**config.mk**
```make
export PLATFORM = asap7
export DESIGN_NAME = result_broadcaster
export DESIGN_NICKNAME = d
export VERILOG_FILES = /design/src/rtl/result_broadcaster.sv
export SDC_FILE = /design/constraint.sdc
export NUM_CORES = 2
export LEC_CHECK = 0
export BUFFER_PORTS_ARGS = -buffer_cell BUFx2_ASAP7_75t_R
export CORE_MARGIN = 1
export CORE_UTILIZATION = 60
export CORNER = BC
export DETAILED_ROUTE_END_ITERATION = 8
export GPL_TIMING_DRIVEN = 0
export PLACE_DENSITY = 0.8
export SYNTH_ARGS = -nofsm -noshare
export SYNTH_HDL_FRONTEND = slang
export SYNTH_SLANG_ARGS = --single-unit
```
**constraint.sdc**
```tcl
# times in ps, capacitances in fF
create_clock -name clk -period 650 [get_ports clk]
set_input_delay 0 -clock clk [delete_from_list [all_inputs] [get_ports clk]]
set_output_delay 0 -clock clk [all_outputs]
set_load 2 [all_outputs]
```
**src/rtl/result_broadcaster.sv**
```systemverilog
// Result-bus transmit side: per-FU completion FIFOs, round-robin arbitration with
// an instruction-granular lock, and one-PRN-per-cycle broadcast plus completion pulse.
module result_broadcaster #(
  parameter int NUM_FUS      = 4,
  parameter int INST_ID_BITS = 6,
  parameter int PRN_BITS     = 6,
  parameter int MAX_OPERANDS = 3,
  parameter int FIFO_DEPTH   = 4,
  parameter int DATA_W       = 64
) (
  input  logic                    clk,
  input  logic                    rst,
  input  logic                    fu_valid     [NUM_FUS],
  output logic                    fu_ready     [NUM_FUS],
  input  logic [INST_ID_BITS-1:0] fu_inst_id   [NUM_FUS],
  input  logic                    fu_out_en    [NUM_FUS][MAX_OPERANDS],
  input  logic [PRN_BITS-1:0]     fu_out_prn   [NUM_FUS][MAX_OPERANDS],
  input  logic [DATA_W-1:0]       fu_out_value [NUM_FUS][MAX_OPERANDS],
  output logic                    result_valid,
  output logic [PRN_BITS-1:0]     result_prn,
  output logic [DATA_W-1:0]       result_value,
  output logic                    complete_valid,
  output logic [INST_ID_BITS-1:0] complete_inst_id
);

  localparam int FU_W  = (NUM_FUS > 1) ? $clog2(NUM_FUS) : 1;
  localparam int PTR_W = $clog2(FIFO_DEPTH);
  localparam int CNT_W = PTR_W + 1;
  localparam int SL_W  = (MAX_OPERANDS > 1) ? $clog2(MAX_OPERANDS) : 1;

  logic [INST_ID_BITS-1:0] id_mem   [NUM_FUS][FIFO_DEPTH];
  logic [PRN_BITS-1:0]     prn_mem  [NUM_FUS][FIFO_DEPTH][MAX_OPERANDS];
  logic [DATA_W-1:0]       val_mem  [NUM_FUS][FIFO_DEPTH][MAX_OPERANDS];
  logic [MAX_OPERANDS-1:0] mask_q   [NUM_FUS][FIFO_DEPTH];
  logic [PTR_W-1:0]        wr_ptr_q [NUM_FUS];
  logic [PTR_W-1:0]        rd_ptr_q [NUM_FUS];
  logic [CNT_W-1:0]        count_q  [NUM_FUS];
  logic                    lock_q;
  logic [FU_W-1:0]         lock_fu_q;
  logic [FU_W-1:0]         rr_q;

  logic                    push     [NUM_FUS];
  logic [MAX_OPERANDS-1:0] en_mask  [NUM_FUS];
  logic                    sel_valid;
  logic [FU_W-1:0]         sel_fu;
  logic [FU_W-1:0]         rr_next;
  logic [PTR_W-1:0]        head_ptr;
  logic [MAX_OPERANDS-1:0] head_mask;
  logic [MAX_OPERANDS-1:0] rest_mask;
  logic [SL_W-1:0]         slot;
  logic                    head_has_slot;
  logic                    pop;

  logic                    vld_p0;
  logic [PRN_BITS-1:0]     prn_p0;
  logic [DATA_W-1:0]       value_p0;
  logic                    cmp_vld_p0;
  logic [INST_ID_BITS-1:0] cmp_id_p0;

  always_comb begin
    for (int i = 0; i < NUM_FUS; i++) begin
      fu_ready[i] = !rst && (count_q[i] < CNT_W'(FIFO_DEPTH));
      push[i]     = fu_valid[i] && fu_ready[i];
      en_mask[i]  = '0;
      for (int k = 0; k < MAX_OPERANDS; k++) begin
        en_mask[i][k] = fu_out_en[i][k];
      end
    end
  end

  // Lock keeps a multi-result instruction on the bus; otherwise search from rr with wrap.
  always_comb begin
    sel_valid = 1'b0;
    sel_fu    = '0;
    if (lock_q) begin
      sel_valid = 1'b1;
      sel_fu    = lock_fu_q;
    end else begin
      for (int off = 0; off < NUM_FUS; off++) begin
        if (!sel_valid && count_q[(int'(rr_q) + off) % NUM_FUS] != '0) begin
          sel_valid = 1'b1;
          sel_fu    = FU_W'((int'(rr_q) + off) % NUM_FUS);
        end
      end
    end
  end

  always_comb begin
    head_ptr      = rd_ptr_q[sel_fu];
    head_mask     = mask_q[sel_fu][head_ptr];
    slot          = '0;
    head_has_slot = |head_mask;
    for (int k = MAX_OPERANDS - 1; k >= 0; k--) begin
      if (head_mask[k]) slot = SL_W'(k);
    end
    rest_mask = head_mask;
    if (head_has_slot) rest_mask[slot] = 1'b0;
    pop     = sel_valid && (rest_mask == '0);
    rr_next = (sel_fu == FU_W'(NUM_FUS - 1)) ? '0 : sel_fu + 1'b1;
  end

  // Payload storage carries no reset; occupancy is tracked by the control state.
  always_ff @(posedge clk) begin
    for (int i = 0; i < NUM_FUS; i++) begin
      if (push[i]) begin
        id_mem[i][wr_ptr_q[i]] <= fu_inst_id[i];
        for (int k = 0; k < MAX_OPERANDS; k++) begin
          prn_mem[i][wr_ptr_q[i]][k] <= fu_out_prn[i][k];
          val_mem[i][wr_ptr_q[i]][k] <= fu_out_value[i][k];
        end
      end
    end
  end

  always_ff @(posedge clk) begin
    if (rst) begin
      for (int i = 0; i < NUM_FUS; i++) begin
        wr_ptr_q[i] <= '0;
        rd_ptr_q[i] <= '0;
        count_q[i]  <= '0;
        for (int d = 0; d < FIFO_DEPTH; d++) mask_q[i][d] <= '0;
      end
      lock_q    <= 1'b0;
      lock_fu_q <= '0;
      rr_q      <= '0;
    end else begin
      for (int i = 0; i < NUM_FUS; i++) begin
        if (push[i]) begin
          wr_ptr_q[i]              <= wr_ptr_q[i] + 1'b1;
          mask_q[i][wr_ptr_q[i]]   <= en_mask[i];
        end
        count_q[i] <= count_q[i] + CNT_W'(push[i])
                    - CNT_W'(pop && (sel_fu == FU_W'(i)));
      end
      if (sel_valid) begin
        mask_q[sel_fu][head_ptr] <= rest_mask;
        if (pop) begin
          rd_ptr_q[sel_fu] <= head_ptr + 1'b1;
          lock_q           <= 1'b0;
          rr_q             <= rr_next;
        end else begin
          lock_q    <= 1'b1;
          lock_fu_q <= sel_fu;
        end
      end
    end
  end

  // Stage p0: registered broadcast and completion outputs.
  always_ff @(posedge clk) begin
    if (rst) begin
      vld_p0     <= 1'b0;
      prn_p0     <= '0;
      value_p0   <= '0;
      cmp_vld_p0 <= 1'b0;
      cmp_id_p0  <= '0;
    end else begin
      vld_p0     <= sel_valid && head_has_slot;
      prn_p0     <= (sel_valid && head_has_slot) ? prn_mem[sel_fu][head_ptr][slot] : '0;
      value_p0   <= (sel_valid && head_has_slot) ? val_mem[sel_fu][head_ptr][slot] : '0;
      cmp_vld_p0 <= pop;
      cmp_id_p0  <= pop ? id_mem[sel_fu][head_ptr] : '0;
    end
  end

  assign result_valid     = vld_p0;
  assign result_prn       = prn_p0;
  assign result_value     = value_p0;
  assign complete_valid   = cmp_vld_p0;
  assign complete_inst_id = cmp_id_p0;

endmodule

```
==> metrics.md <==
| Metric | Value |
|---|---|
| Mapped Cells | 19200 |
| Hold Crit Class | in2reg |
| Most frequent cells in the layout | 11800 x BUFx2, 4498 x AO21x1, 3617 x DFFHQNx1 |
| CP Max Fanout | 10 |
| Clock latency on the worst-skew pair | 117 ps |
| Max Fclk | 1570 MHz |
| Setup-failing EPs final | 0 |
| Dpl hpwl | 69600 um |
| Startpoint Class | register |
| Final setup skew | 15.9 ps |
| R2R depth | 18 |
| Setup Buffers After CTS | 0 |
| DRC viols | 0 |
| DP Cell Count | 20900 |
| Least-Margin Pin Slew | 140 ps |
| Die ar. | 4290 um^2 |
| Number of vias per cell | 8.61 |
| Area grow syn2layout | 36.2% |
| PortBufs | 963 |
| # diodes | 0 |
| Setup slack, reg-to-reg | 14 ps |
| Drt wl/cell | 3.80 um |
| Unrepaired setup endpoints after global routing | false |
| Setup CP Type | reg2reg |
| Crit path arrival time | 737 ps |
| GPL Wtd Cong | 0.699 |
| Via count | 263000 |
| TNS Setup | 0 ps |
| Root Driver | BUFx16f |
| Status | finished, violations left |
| Yosys reg bits | 3617 |
| # nets final | 30500 |
| Post-route ant nets | 0 |
| Total GRT Usage | 25.9% |
| Layout cell share with drive strength beyond 1 | 49.0% |
| Longest Clk Path Bufs | 4 |
| Sequential element share of the synthesized area | 43.6% |
| Die Wd | 65.5 um |
| Core area | 4010 um^2 |
| Final hold vios | 2 |
| Hold Crit Depth | 9 |
| Vias in the first global route | 188000 |
| CTS Buf Count | 184 |
| Post-synth cell types | 38 |
| Chip Height | 65.5 um |
| Mapped cell area | 2420 um^2 |
| I/O Pins | 964 |
| Crit share post-route | 97.9% |
| Worst setup margin | 13.9 ps |
| Data required time of the worst path | 751 ps |
| CP endpoint kind | register |
| Minimum clock period | 636 ps |
| Total routed wirelength | 116000 um |
| Max-slew violation total from the final report | 0 |
| Commonest non-fill, non-tap cell in the layout | BUFx2 |
| CTS HTree Levels | 4 |
| Drt first pass iters | 8 |
| Failing checks | negative hold slack |
| Num rows | 234 |
| Post-CTS sizing | 0 |
| Syn_nets | 20100 |
| Clock transition at the registers of the reported paths | 18 ps |
| Initial Util | 60.4% |
| Avg Cell Area, Syn | 0.126 um^2 |
| DP Worst Slack | 44.9 ps |
| Max_cap viols | 0 |
| Largest net degree at the start of global routing | 28 |
| Gr ovfl total | 0 |
| Fin cells | 30500 |
| DRT iter0 DRCs | 7895 |
| Final Hold Slack | -0.769 ps |
| Slew margin rel. | 56.3% |
| Synthesis Warnings | 1 |
| First-pass GRT wire length | 130000 um |
| CTS tree | built |
| Clock Sinks | 3617 |
[synthesized netlist by cell type]
library cell | count | area share (%)
OA22x2 | 71 | 0.43
BUFx4f | 3 | 0.014
BUFx6f | 14 | 0.084
AND3x1 | 957 | 3.5
INVx1 | 965 | 1.7
NAND2x1 | 862 | 3.1
AO22x1 | 1 | 0.0054
AOI21x1 | 294 | 1.4
AO32x1 | 2 | 0.0096
NAND2x2 | 2 | 0.012
BUFx2 | 1561 | 4.7
AND4x1 | 29 | 0.12
AND3x4 | 1 | 0.0084
OAI21x1 | 11 | 0.053
AOI211x1 | 88 | 0.64
AO21x1 | 4498 | 16
AO211x2 | 1 | 0.0096
INVx2 | 1 | 0.0024
AOI22x1 | 5 | 0.030
NOR2x1 | 3361 | 12
AND2x2 | 532 | 1.9
AOI221x1 | 3 | 0.025
OR3x2 | 2 | 0.0084
OR4x1 | 9 | 0.038
DFFHQNx1 | 3617 | 44
OR2x2 | 29 | 0.10
FAx1 | 4 | 0.034
OAI22x1 | 1 | 0.0060
OA211x2 | 1310 | 6.3
AO221x1 | 10 | 0.060
OR3x1 | 484 | 1.7
BUFx12f | 1 | 0.011
NAND3x1 | 5 | 0.033
AND2x4 | 2 | 0.012
OA21x2 | 325 | 1.4
MAJx2 | 2 | 0.011
BUFx3 | 109 | 0.39
XNOR2x2 | 13 | 0.086
[timing repair]
action,in CTS,in global routing
endpoints found under the hold margin,3545,2472
hold buffers,4240,5063
setup endpoints to repair,0,0
[cell type report]
cell class	instances	area [um^2]
inverters	966	42.3
multi-input cells	12900	1200
plain buffers	1688	126
repair buffers	10300	748
clock inverters	54	6.82
flip-flops and latches	3617	1050
well taps	704	20.5
clock buffers	282	101
fillers	14600	711
[cell families (layout without fill, tap and decap cells)]
logic type	after synthesis	in the layout	share of synthesized area, %
and+or+nand+nor	6275	6275	22.7
buffers and inverters	2654	13300	6.95
xor gates and xnor gates	13	13	0.0861
adders and majority gates	6	6	0.0446
DFF	3617	3617	43.6
AOI/OAI and AO/OA	6620	6620	26.6
[metal layers]
layer | routed length [um] | GRT usage [%] | part of all wire [%] | vias to the layer above
M1 | - | - | - | 85600
M2 | 25500 | 49.5 | 22 | 130000
M3 | 50900 | 47.9 | 44 | 37900
M4 | 25900 | 17.1 | 22 | 8806
M5 | 12800 | 13.6 | 11 | 605
M6 | 545 | 0.683 | 0.47 | 52
M7 | 155 | 0.453 | 0.13 | -
[registers in the layout, summed over array words and instances (netlist names), named ones only]
name,cells
val_mem,3072
prn_mem,288
id_mem,96
result_value,64
mask_q,48
count_q,12
rd_ptr_q,8
wr_ptr_q,8
complete_inst_id,6
result_prn,6
lock_fu_q,2
rr_q,2
complete_valid,1
lock_q,1
result_valid,1
[critical path: stages, from the launching register on]
cell      delay (ps)
DFFHQNx1          54
AND3x1            34
AOI211x1          30
NOR2x1            26
AO22x1            25
OA22x2            27
BUFx2             36
BUFx2             49
BUFx2             47
BUFx2             38
BUFx2             34
AND3x1            37
INVx1             17
OR3x1             23
AND3x1            16
FAx1              18
XNOR2x2           28
XNOR2x2           20
AND2x2            14
[through the flow]
step / utilization, % / area, um^2
global placement: 62.6 / 2510
CTS: 73.0 / 2930
global route: 82.3 / 3300
detailed placement: 62.6 / 2510
floorplan: - / 2420
finish: 82.3 / 3300
[worst paths after layout]
| path | startpoint | end |
|---|---|---|
| worst max-delay path | count_q[1][0] | count_q[0][2] |
| worst min-delay path | fu_out_value[448] | val_mem[1][640] |
| worst max register to register | count_q[1][0] | count_q[0][2] |
| worst min register to register | rd_ptr_q[3][1] | rd_ptr_q[3][1] |
Power is not shown: default switching activity piles up to over one toggle a cycle in this logic, so the estimate is an artifact.
